===== config.mk =====
export PLATFORM = ihp-sg13g2
export DESIGN_NAME = ttt_game_ctrl
export DESIGN_NICKNAME = d
export VERILOG_FILES = /design/src/rtl/ttt_pkg.sv /design/src/rtl/ttt_line_check.sv /design/src/rtl/ttt_game_ctrl.sv
export SDC_FILE = /design/constraint.sdc
export NUM_CORES = 1
export LEC_CHECK = 0
export BUFFER_PORTS_ARGS = -buffer_cell sg13g2_buf_2
export CORE_MARGIN = 20
export CORE_UTILIZATION = 62
export CTS_BUF_LIST = sg13g2_buf_4 sg13g2_buf_8 sg13g2_buf_16
export DETAILED_ROUTE_END_ITERATION = 16
export PLACE_DENSITY = 0.88
export SETUP_SLACK_MARGIN = 0.2
export SLEW_MARGIN = 30
export SYNTH_ARGS = -nofsm -noshare
export SYNTH_HDL_FRONTEND = slang
export SYNTH_HIERARCHICAL = 1
export SYNTH_SLANG_ARGS = --single-unit

===== constraint.sdc =====
create_clock -name clk -period 2.74 [get_ports clk]
set_input_delay 0.411 -clock clk [delete_from_list [all_inputs] [get_ports clk]]
set_output_delay 0.411 -clock clk [all_outputs]
set_load 0.005 [all_outputs]

===== src/rtl/ttt_pkg.sv =====
// Shared definitions for the tic-tac-toe controller.
// Cell and winner codes, FSM encoding and the board slice helper.
package ttt_pkg;

    localparam int NUM_CELLS = 9;

    localparam logic [1:0] CELL_EMPTY = 2'b00;
    localparam logic [1:0] CELL_X     = 2'b01;
    localparam logic [1:0] CELL_O     = 2'b10;

    localparam logic [1:0] WIN_NONE = 2'b00;
    localparam logic [1:0] WIN_P1   = 2'b01;
    localparam logic [1:0] WIN_P2   = 2'b10;
    localparam logic [1:0] WIN_DRAW = 2'b11;

    typedef enum logic [1:0] {
        S_TURN,
        S_CHECK,
        S_OVER
    } state_e;

    // Cell 0 sits in the top bits; returns the low bit of the 2-bit slice.
    function automatic logic [4:0] cell_lo(input logic [3:0] idx);
        return 5'(5'd16 - {idx, 1'b0});
    endfunction

endpackage


===== src/rtl/ttt_line_check.sv =====
// Combinational win detector: any of the 8 lines fully owned by one code.
// Empty code never wins.
module ttt_line_check
    import ttt_pkg::*;
(
    input  logic [17:0] board,
    input  logic [1:0]  code,
    output logic        win
);

    logic [8:0] own;

    for (genvar i = 0; i < NUM_CELLS; i++) begin : g_own
        assign own[i] = (board[cell_lo(4'(i)) +: 2] == code)
                      && (code != CELL_EMPTY);
    end

    assign win = (own[0] & own[1] & own[2])
               | (own[3] & own[4] & own[5])
               | (own[6] & own[7] & own[8])
               | (own[0] & own[3] & own[6])
               | (own[1] & own[4] & own[7])
               | (own[2] & own[5] & own[8])
               | (own[0] & own[4] & own[8])
               | (own[2] & own[4] & own[6]);

endmodule


===== src/rtl/ttt_game_ctrl.sv =====
// Turn sequencer for tic-tac-toe: validates moves, owns the board,
// and declares a win or draw one cycle after each accepted move.
module ttt_game_ctrl
    import ttt_pkg::*;
#(
    parameter logic FIRST_PLAYER = 1'b0
) (
    input  logic        clk,
    input  logic        reset,
    input  logic        new_game,
    input  logic        p1_req,
    input  logic [3:0]  p1_cell,
    input  logic        p2_req,
    input  logic [3:0]  p2_cell,
    output logic        p1_ack,
    output logic        p2_ack,
    output logic        p1_err,
    output logic        p2_err,
    output logic [17:0] board,
    output logic        turn,
    output logic [3:0]  move_count,
    output logic        game_over,
    output logic [1:0]  winner
);

    state_e      state_q, state_d;
    logic [17:0] board_q, board_d;
    logic        turn_q, turn_d;
    logic [3:0]  cnt_q, cnt_d;
    logic        over_q, over_d;
    logic [1:0]  winner_q, winner_d;
    logic        p1_ack_q, p1_ack_d;
    logic        p2_ack_q, p2_ack_d;
    logic        p1_err_q, p1_err_d;
    logic        p2_err_q, p2_err_d;

    logic        cur_req;
    logic        oth_req;
    logic [3:0]  cur_cell;
    logic        cell_in_range;
    logic [4:0]  lo;
    logic        cell_free;
    logic [1:0]  mover_code;
    logic        mover_wins;

    assign cur_req    = turn_q ? p2_req : p1_req;
    assign oth_req    = turn_q ? p1_req : p2_req;
    assign cur_cell   = turn_q ? p2_cell : p1_cell;
    assign mover_code = turn_q ? CELL_O : CELL_X;

    // Out-of-range cells are remapped so the slice read stays on the board.
    assign cell_in_range = cur_cell < 4'(NUM_CELLS);
    assign lo            = cell_lo(cell_in_range ? cur_cell : 4'd0);
    assign cell_free     = cell_in_range
                         && (board_q[lo +: 2] == CELL_EMPTY);

    ttt_line_check u_line_check (
        .board (board_q),
        .code  (mover_code),
        .win   (mover_wins)
    );

    always_comb begin
        state_d  = state_q;
        board_d  = board_q;
        turn_d   = turn_q;
        cnt_d    = cnt_q;
        over_d   = over_q;
        winner_d = winner_q;
        p1_ack_d = 1'b0;
        p2_ack_d = 1'b0;
        p1_err_d = 1'b0;
        p2_err_d = 1'b0;

        if (new_game) begin
            state_d  = S_TURN;
            board_d  = '0;
            turn_d   = FIRST_PLAYER;
            cnt_d    = '0;
            over_d   = 1'b0;
            winner_d = WIN_NONE;
        end else begin
            unique case (state_q)
                S_TURN: begin
                    if (cur_req) begin
                        if (cell_free) begin
                            board_d[lo +: 2] = mover_code;
                            cnt_d   = cnt_q + 4'd1;
                            state_d = S_CHECK;
                            if (turn_q) p2_ack_d = 1'b1;
                            else        p1_ack_d = 1'b1;
                        end else begin
                            if (turn_q) p2_err_d = 1'b1;
                            else        p1_err_d = 1'b1;
                        end
                    end
                    if (oth_req) begin
                        if (turn_q) p1_err_d = 1'b1;
                        else        p2_err_d = 1'b1;
                    end
                end
                S_CHECK: begin
                    p1_err_d = p1_req;
                    p2_err_d = p2_req;
                    if (mover_wins) begin
                        over_d   = 1'b1;
                        winner_d = turn_q ? WIN_P2 : WIN_P1;
                        state_d  = S_OVER;
                    end else if (cnt_q == 4'(NUM_CELLS)) begin
                        over_d   = 1'b1;
                        winner_d = WIN_DRAW;
                        state_d  = S_OVER;
                    end else begin
                        turn_d  = ~turn_q;
                        state_d = S_TURN;
                    end
                end
                S_OVER: begin
                    p1_err_d = p1_req;
                    p2_err_d = p2_req;
                end
                default: state_d = S_TURN;
            endcase
        end
    end

    always_ff @(posedge clk or posedge reset) begin
        if (reset) begin
            state_q  <= S_TURN;
            board_q  <= '0;
            turn_q   <= FIRST_PLAYER;
            cnt_q    <= '0;
            over_q   <= 1'b0;
            winner_q <= WIN_NONE;
            p1_ack_q <= 1'b0;
            p2_ack_q <= 1'b0;
            p1_err_q <= 1'b0;
            p2_err_q <= 1'b0;
        end else begin
            state_q  <= state_d;
            board_q  <= board_d;
            turn_q   <= turn_d;
            cnt_q    <= cnt_d;
            over_q   <= over_d;
            winner_q <= winner_d;
            p1_ack_q <= p1_ack_d;
            p2_ack_q <= p2_ack_d;
            p1_err_q <= p1_err_d;
            p2_err_q <= p2_err_d;
        end
    end

    assign p1_ack     = p1_ack_q;
    assign p2_ack     = p2_ack_q;
    assign p1_err     = p1_err_q;
    assign p2_err     = p2_err_q;
    assign board      = board_q;
    assign turn       = turn_q;
    assign move_count = cnt_q;
    assign game_over  = over_q;
    assign winner     = winner_q;

endmodule

==> reports/results.ini, run 1 <==
[grt]
grt_max_degree = 9
grtUsageTotal_pct = 8.24
grt_first_pass_wirelength_um = 13300
antenna_found_initial = 0
metal4_usage_pct = 0.230
grtUsagemetal3_pct = 13.0
busiest_layer = Metal2
first_global_vias = 2171
grt_overflow_total = 0
metal2_usage_pct = 20.7

[cts]
cts_setup_buffers = 0
h-tree-depth = 3
numClockSinks = 32
clk_pin_slew_ns = 0.04
hold_buffers = 0
cts_tree = built
cts-resized-gates = 0
clk_path_buf_depth = 2
cts_root_buffer = buf_4
clock_latency_ns = 0.21
cts_buffers = 9

[synthesis]
seq_area_frac_synth_pct = 38.3
ys_warn_count = 4
ys_ff_latch = 32
synthTopCellsByArea = dfrbpq_1, nor2_1, o21ai_1, nand2b_1, nand3_1
synth.net_count = 285
synth_area_leader_cell = dfrbpq_1
synthFlopType = dfrbpq_1
synth_common_cells = dfrbpq_1, nor2_1, o21ai_1
yosysMostFrequentCell = dfrbpq_1
syn_area_mm2 = 0.00410
yosys.area.top_type_share_pct = 38.3
synth_cells = 272
syn_avg_cell_area_um2 = 15.1
synth.distinct_cells = 36

[place]
place_inst = 327
dpl_worst_slack_ns = 0.893
place_hpwl_um = 6590
io_buffers = 42
gp_congestion = 0.532

[worst_setup_path]
cp_max_fo = 8
crit_family = buffers and inverters
worst-path-buf-inv = 4
worstPathArrival_ns = 1.99
cp-end-kind = flop
critPathMaxStageDelay_ns = 0.26
critical_path_class = reg -> reg
cp_common_cell = buf_1
slowest_stage = dfrbpq_1
worstPathCellList = buf_1 > buf_1 > mux2_2 > inv_1 > a221oi_1 > a221oi_1 > buf_1 > nor4_1 > mux2_1
ff2ff_setup_slack_ns = 0.85
startpoint_type = flop
cp.required_ns = 2.84

[power_and_ir_drop]
max-vdd-ir-drop_mv = 2.32
leakage_nw = 119
power_switching_w = 0.000198
power.total_w = 0.00104
pwr-share-seq_pct = 63.2
p_clk_share_pct = 20.9
p_comb_share_pct = 15.9
powerDensity_mw_per_mm2 = 231
swShare_pct = 19.1
internal-power_w = 0.000841

[die]
pin_count = 43
start_util_pct = 67.2
tap_cells = 0
core_area_mm2 = 0.00610
dieArea_mm2 = 0.0147
rows = 20
dieHeight_um = 121
die_x_um = 121

[routing]
wl_per_cell_um = 24.7
drtAntennaViolNets = 0
routed_wl_um = 8290
viasPerCell = 6.49
drt_iter0_drc = 222
vias = 2179
dr.pass1.iters = 4
drc = 0

[cells_and_area]
drive_gt1_share_pct = 19.3
diodes = 0
area_growth_pct = 10.0
fin_cells = 336
nNetsFinal = 351
fill_cells = 308

[timing]
timing.final.crit_share_pct = 68.8
clock_skew_ns = 0.00397
grt_setup_unrepaired = no
drv_fanout = 0
timing_hold_violations_final = 0
tns_ns = 0
setup_ws_ns = 0.854
worstMarginPinSlew_ns = 0.284
final_max_slew_viol_count = 0
post-route-min-period_ns = 1.89
setup_viol = 0
slew_headroom_pct = 88.7
fmax_mhz = 530

[outcome]
status = complete, no violations

[worst_hold_path]
hold_path.class = reg -> reg

[run]
cap_violations = 0

## layout make-up
class	count	area [µm²]	share of cell area, %
inverter	13	72.6	1.61
timing repair buffer	67	562	12.5
multi-input combinational	215	2170	48.2
clock buffer	9	131	2.90
sequential	32	1570	34.8
## logic make-up (layout without fill, tap and decap cells)
logic type,Yosys count,count (layout),share of synthesized area (%)
and+or+nand+nor,149,149,34.3
AOI/OAI and AO/OA,52,52,12.8
DFF,32,32,38.3
buffers and inverters,25,89,8.68
muxes,9,9,4.21
xor gates and xnor gates,5,5,1.77
## worst paths after layout
check	from	to	depth (start not counted)
worst max-delay path	turn	move_count[3]	9
min in group asynchronous	reset	move_count[1]	2
worst max register to register	turn	move_count[3]	9
worst min-delay path	board[16]	board[16]	2
worst min register to register	board[16]	board[16]	2
max in group asynchronous	reset	board[12]	4
## placed cells by master (no fill, tap or decap), types with 4 or more instances in the layout
| cell type | synthesis | routed |
|---|---|---|
| buf_4 | 2 | 9 |
| nor3_1 | 6 | 6 |
| o21ai_1 | 24 | 24 |
| a21oi_1 | 13 | 13 |
| buf_1 | 2 | 25 |
| mux2_2 | 5 | 5 |
| a22oi_1 | 7 | 7 |
| nand2b_1 | 20 | 20 |
| nand3b_1 | 5 | 5 |
| nand4_1 | 6 | 6 |
| mux2_1 | 4 | 4 |
| nor2_1 | 30 | 30 |
| or4_1 | 5 | 5 |
| nand2_1 | 19 | 19 |
| or2_1 | 5 | 5 |
| nand3_1 | 20 | 20 |
| nor2b_1 | 7 | 7 |
| or3_1 | 11 | 11 |
| buf_2 | 1 | 42 |
| inv_1 | 12 | 12 |
| nor4_1 | 6 | 6 |
| dfrbpq_1 | 32 | 32 |
## sequential cells by signal, summed over array words and instances, names as in the netlist
| signal | cells |
|---|---|
| p1_err | 1 |
| state_q | 2 |
| game_over | 1 |
| p2_ack | 1 |
| move_count | 4 |
| board | 18 |
| turn | 1 |
| p1_ack | 1 |
| p2_err | 1 |
| winner | 2 |
## tightest hold or removal path, cell delays in order, from the launching register on
cell	delay, ns
dfrbpq_1	0.19
a21oi_1	0.05
nor2_1	0.03
## routing by layer
| layer | wire length [µm] | vias up | share of wire (%) |
|---|---|---|---|
| Metal1 | - | 1115 | - |
| Metal2 | 4120 | 978 | 50 |
| Metal3 | 3730 | 86 | 45 |
| Metal4 | 445 | 0 | 5.4 |
| Metal5 | 0 | - | 0 |
## power groups by stage
stage | logic [W] | clock network (W) | registers, W
6_report | 0.000165 | 0.000217 | 0.000657
5_1_grt | 0.000180 | 0.000246 | 0.000658
4_1_cts | 0.000164 | 0.000225 | 0.000657
3_5_place_dp | 0.000163 | 0 | 0.000664
3_3_place_gp | 0.000158 | 0 | 0.000663
2_1_floorplan | 0.000144 | 0 | 0.000664
## metrics by stage
stage	util, %	cell area (µm²)	hold WS, ns
finish	73.9	4510	0.303
floorplan	-	4100	0.289
CTS	73.9	4510	0.303
global placement	71.8	4370	0.283
global route	73.9	4510	0.321
detailed placement	71.8	4370	0.293
No activity file was read; power rests on OpenSTA's default activity.
==> inputs of run 2 (changes only) <==
- CORE_UTILIZATION: 62 -> 52
- PLACE_DENSITY: 0.88 -> 0.78
- clock period: 2.74 -> 1.66 ns (I/O delays scaled with it)
==> run 2 against run 1 <==
Net effect: combinational power grew 110%; register-to-register slack lost 0.69 ns; total power grew 77%; die area grew 13%; sequential share of layout area shrank 3.3 points; flip-flop and latch count is the same; hold slack lost 0.11 ns; clock power grew 85%; core utilization shrank 6.0 points; count of clock-buffer cells in the layout is the same; highest routed layer is now Metal5.
==> reports/results.ini, run 2 (synthesis gave the netlist of run 1 again) <==
[outcome]
status = complete, no violations

[power_and_ir_drop]
leakage_nw = 175
p_comb_share_pct = 19.2
pwr-share-seq_pct = 59.0
p_clk_share_pct = 21.8
powerDensity_mw_per_mm2 = 369
max-vdd-ir-drop_mv = 3.75
swShare_pct = 20.8
power_switching_w = 0.000383
internal-power_w = 0.00146

[cells_and_area]
nNetsFinal = 376
final_util_pct = 67.9
diodes = 0
final_common_cell = buf_2
final_cell_mix = buf_2, buf_1, nor2_1, dfrbpq_1, o21ai_1
ff_latch_area_mm2 = 0.00157
design_area_mm2 = 0.00499
multi_input_comb_area_mm2 = 0.00226
fill_cells = 369
area_growth_pct = 21.8
largest_reg_flops = 18
fin_cells = 368
drive_gt1_share_pct = 27.4

[worst_hold_path]
min_from = p1_req
whs_path_depth = 3
min_to = p1_err
hold_path.class = in -> reg

[cts]
cts_tree = built
clock_latency_ns = 0.22
cts_root_buffer = buf_4
clk_path_buf_depth = 2
cts_buffers = 9
h-tree-depth = 3
clk_pin_slew_ns = 0.04
numClockSinks = 32

[routing]
wl_per_cell_um = 25.3
drc = 0
drtAntennaViolNets = 0
dr.pass1.iters = 4
viasPerCell = 6.26
drt_iter0_drc = 149
vias = 2304
routed_wl_um = 9310

[worst_setup_path]
worstPathCellList = buf_1 > mux2_2 > and2_1 > a221oi_1 > a221oi_1 > buf_2 > nor4_1 > mux2_1
reg2regPathDepth = 8
critical_path_class = reg -> reg
cp_common_cell = a221oi_1
startpoint_type = flop
worst-path-buf-inv = 2
crit_family = multiplexers
worstPathArrival_ns = 1.60
critPathMaxStageDelay_ns = 0.24
ff2ff_setup_slack_ns = 0.16
timing.rr.start = turn
cp-end-kind = flop
r2r_end = move_count[3]
slowest_stage = dfrbpq_2
cp_max_fo = 8
cp.required_ns = 1.77

[timing]
worstMarginPinSlew_ns = 0.296
fin_hold_ws_ns = 0.191
grt_setup_unrepaired = yes
fmax_mhz = 669
drv_fanout = 0
slew_headroom_pct = 88.2
clock_skew_ns = 0.00521
tns_ns = 0
timing.final.crit_share_pct = 90.1
setup_viol = 0
final_max_slew_viol_count = 0
timing_hold_violations_final = 0
post-route-min-period_ns = 1.50

[run]
cap_violations = 0

[die]
die_x_um = 129
rows = 22
start_util_pct = 55.8
tap_cells = 0
pin_count = 43
dieHeight_um = 129
dieArea_mm2 = 0.0166
core_area_mm2 = 0.00734

[grt]
grtUsageTotal_pct = 7.67
grt_overflow_total = 0
first_global_vias = 2196
grt_first_pass_wirelength_um = 13900
grt_max_degree = 9
antenna_found_initial = 0

[place]
gp_congestion = 0.546
io_buffers = 42
place_hpwl_um = 6910
place_inst = 333
dpl_cell_area_mm2 = 0.00443

==> run 2: layer usage <==
metal / vias to the layer above / global-route usage (%) / wire length [µm]
Metal5: - / 0 / 32
Metal1: 1176 / - / -
Metal2: 1047 / 19.6 / 4660
Metal4: 2 / 0 / 432
Metal3: 79 / 12.0 / 4180
==> run 2: worst max-delay path by stage <==
stage / startpoint / slack, ns / cells past startpoint / to
after floorplan: turn / 0.21 / 12 / winner[0]
after global placement: p1_cell[3] / 0.11 / 9 / move_count[0]
after detailed placement: turn / 0.08 / 11 / winner[1]
after CTS: turn / 0.20 / 8 / move_count[2]
after global routing: turn / 0.11 / 9 / move_count[2]
final: turn / 0.16 / 8 / move_count[3]
==> run 2: final cells by class <==
cell class / instances / share of cell area [%]
Clock buffer: 9 / 2.62
Clock inverter: 7 / 0.764
Inverter: 13 / 1.53
Multi-Input combinational cell: 215 / 45.3
Sequential cell: 32 / 31.5
Timing Repair Buffer: 92 / 18.2
==> run 2: power groups by stage <==
| stage | clock [W] | combinational (W) | sequential, W |
|---|---|---|---|
| after floorplan | 0 | 0.000237 | 0.00110 |
| after global placement | 0 | 0.000273 | 0.00110 |
| after detailed placement | 0 | 0.000278 | 0.00110 |
| after CTS | 0.000408 | 0.000298 | 0.00108 |
| after global routing | 0.000446 | 0.000381 | 0.00109 |
| final | 0.000401 | 0.000354 | 0.00109 |
==> run 2: through the flow <==
step                      power (W)  setup WS (ns)
after CTS                   0.00179          0.195
final                       0.00184          0.165
after detailed placement    0.00137         0.0766
after global routing        0.00191          0.106
after floorplan             0.00133          0.211
after global placement      0.00137          0.106
==> run 2: worst reg2reg max path: stages (launching register included) <==
cell      delay, ns
dfrbpq_2       0.24
buf_1          0.10
mux2_2         0.20
and2_1         0.08
a221oi_1       0.15
a221oi_1       0.09
buf_2          0.14
nor4_1         0.20
mux2_1         0.19
==> run 2: repair_timing <==
action	CTS	global route
setup endpoints to repair	28	27
pin swaps	6	15
hold buffers	0	0
resized for setup	12	29
setup buffers	6	13
==> inputs of run 3 (changes only) <==
- ABC_AREA: default -> 1
- SLEW_MARGIN: 30 -> 20
==> run 3 against run 2 <==
Net effect: core utilization increased by 3.3 points; sequential power rose by 6%; total power is 23% higher; combinational power rose by 98%; highest routed layer is now Metal4; cell area is 11% higher; the run now ends with setup timing unresolved; area after synthesis increased by 3.8%.
==> reports/results.ini, run 3 <==
[grt]
grt_max_degree = 9
grt_first_pass_wirelength_um = 15300
grt_overflow_total = 0
grtUsageTotal_pct = 7.96
antenna_found_initial = 0
first_global_vias = 2454

[timing]
setup_ws_ns = -0.0811
slew_headroom_pct = 90.7
clock_skew_ns = 0.00317
worstMarginPinSlew_ns = 0.233
fmax_mhz = 574
drv_fanout = 0
tns_ns = -0.121
setup_viol = 3
final_max_slew_viol_count = 0
fin_hold_ws_ns = 0.191
grt_setup_unrepaired = yes
post-route-min-period_ns = 1.74
timing.final.crit_share_pct = 105
timing_hold_violations_final = 0

[synthesis]
syn_avg_cell_area_um2 = 12.9
ys_ff_latch = 32
seq_area_frac_synth_pct = 36.9
synth.distinct_cells = 27
yosys.area.top_type_share_pct = 36.9
synthFlopType = dfrbpq_1
synth_cells = 330
synth_area_leader_cell = dfrbpq_1
ys_warn_count = 4
syn_area_mm2 = 0.00425
yosysMostFrequentCell = nand2_1
synthTopCellsByArea = dfrbpq_1, nand2_1, nand3_1, nor2_1, xor2_1
synth_common_cells = nand2_1, nand3_1, nor2_1
synth.net_count = 343

[cells_and_area]
nNetsFinal = 461
final_common_cell = buf_1
largest_reg_flops = 18
area_growth_pct = 30.8
diodes = 0
drive_gt1_share_pct = 31.1
design_area_mm2 = 0.00556
final_cell_mix = buf_1, nand2_1, buf_2

[die]
die_x_um = 130
pin_count = 43
rows = 23
tap_cells = 0
dieArea_mm2 = 0.0170
dieHeight_um = 130
start_util_pct = 54.5
core_area_mm2 = 0.00780

[place]
gp_congestion = 0.504
dpl_cell_area_mm2 = 0.00467
io_buffers = 42
place_hpwl_um = 7280

[worst_hold_path]
hold_path.class = in -> reg
min_from = p2_req
whs_path_depth = 3
min_to = p2_err

[power_and_ir_drop]
power_switching_w = 0.000617
pwr-share-seq_pct = 51.5
max-vdd-ir-drop_mv = 13.9
swShare_pct = 27.3
p_clk_share_pct = 17.5
p_comb_share_pct = 31.0
power.total_w = 0.00226
powerDensity_mw_per_mm2 = 407
internal-power_w = 0.00164
leakage_nw = 182

[run]
cap_violations = 0

[worst_setup_path]
worstPathArrival_ns = 1.84
r2r_end = winner[1]
cp-startpoint = turn
cp-end-kind = flop
critical_path_class = reg -> reg
reg2regPathDepth = 17
ff2ff_setup_slack_ns = -0.08
cp.required_ns = 1.76
timing.rr.start = turn
startpoint_type = flop
cp_max_fo = 8

[cts]
h-tree-depth = 3
clock_latency_ns = 0.22
cts_root_buffer = buf_4
cts_buffers = 9
clk_pin_slew_ns = 0.04
numClockSinks = 32
cts_tree = built
clk_path_buf_depth = 2

[routing]
vias = 2666
wl_metal4_um = 1020
drc = 0
wl_metal3_um = 4100
dr.pass1.iters = 5
drtAntennaViolNets = 0
metal2Wirelength_um = 5580
routed_wl_um = 10700
drt_iter0_drc = 183
viasPerCell = 5.89
wl_per_cell_um = 23.6

[outcome]
status = finished, violations left
violations = setup timing

-- run 3: per-layer routing --
| metal | vias to the layer above | part of all wire [%] | global-route usage [%] |
|---|---|---|---|
| Metal3 | 153 | 38 | 10.9 |
| Metal2 | 1190 | 52 | 22.1 |
| Metal5 | - | 0 | 0 |
| Metal4 | 0 | 9.5 | 0.358 |
| Metal1 | 1323 | - | - |
-- run 3: worst max path at each step --
stage	end	slack, ns	cells after the start
global placement	winner[1]	0.07	16
floorplan	winner[0]	0.14	17
CTS	winner[1]	0.12	16
finish	winner[1]	-0.08	17
global route	winner[1]	-0.16	16
detailed placement	turn	0.0008	14
-- run 3: stage by stage --
stage | worst slack, ns | cells | util (%)
2_1_floorplan | 0.137 | 330 | -
3_3_place_gp | 0.0692 | 389 | 59.9
3_5_place_dp | 0.000787 | 389 | 59.9
4_1_cts | 0.123 | 439 | 68.2
5_1_grt | -0.165 | 453 | 71.2
6_report | -0.0811 | 453 | 71.2
-- run 3: what timing repair did --
action | in CTS | in global routing
pin swaps | 30 | 21
setup buffers | 34 | 14
hold buffers | 0 | 0
setup endpoints to repair | 31 | 32
gates resized for setup | 40 | 29
-- run 3: final cells by class --
class / count / area (µm²)
Inverter: 34 / 223
Timing Repair Buffer: 119 / 1170
Multi-Input combinational cell: 252 / 2420
Fill cell: 355 / 2240
Clock buffer: 9 / 131
Sequential cell: 32 / 1570
Clock inverter: 7 / 38.1
-- run 3: power groups by stage --
stage | combinational [W] | sequential [W] | clock [W]
2_1_floorplan | 0.000370 | 0.00116 | 0
3_3_place_gp | 0.000470 | 0.00117 | 0
3_5_place_dp | 0.000478 | 0.00117 | 0
4_1_cts | 0.000600 | 0.00116 | 0.000406
5_1_grt | 0.000755 | 0.00117 | 0.000434
6_report | 0.000702 | 0.00116 | 0.000395
-- run 3: worst max-delay path: stages, from the launching register on --
cell	delay (ns)
dfrbpq_2	0.25
buf_2	0.11
buf_8	0.08
buf_16	0.07
xor2_1	0.11
nor2_2	0.11
nand2_1	0.07
nand2_1	0.06
nand2_1	0.05
nor2b_2	0.09
a21oi_2	0.08
inv_2	0.04
buf_1	0.06
buf_1	0.07
buf_1	0.08
buf_1	0.09
o21ai_1	0.12
o21ai_1	0.07
-- run 3: cell families after synthesis --
kind of cell | count (synthesis) | share of synthesized area (%)
AOI/OAI and AO/OA | 24 | 5.25
xor gates and xnor gates | 20 | 6.83
DFF | 32 | 36.9
and+or+nand+nor | 207 | 41.1
buffers and inverters | 46 | 9.48
muxes | 1 | 0.427
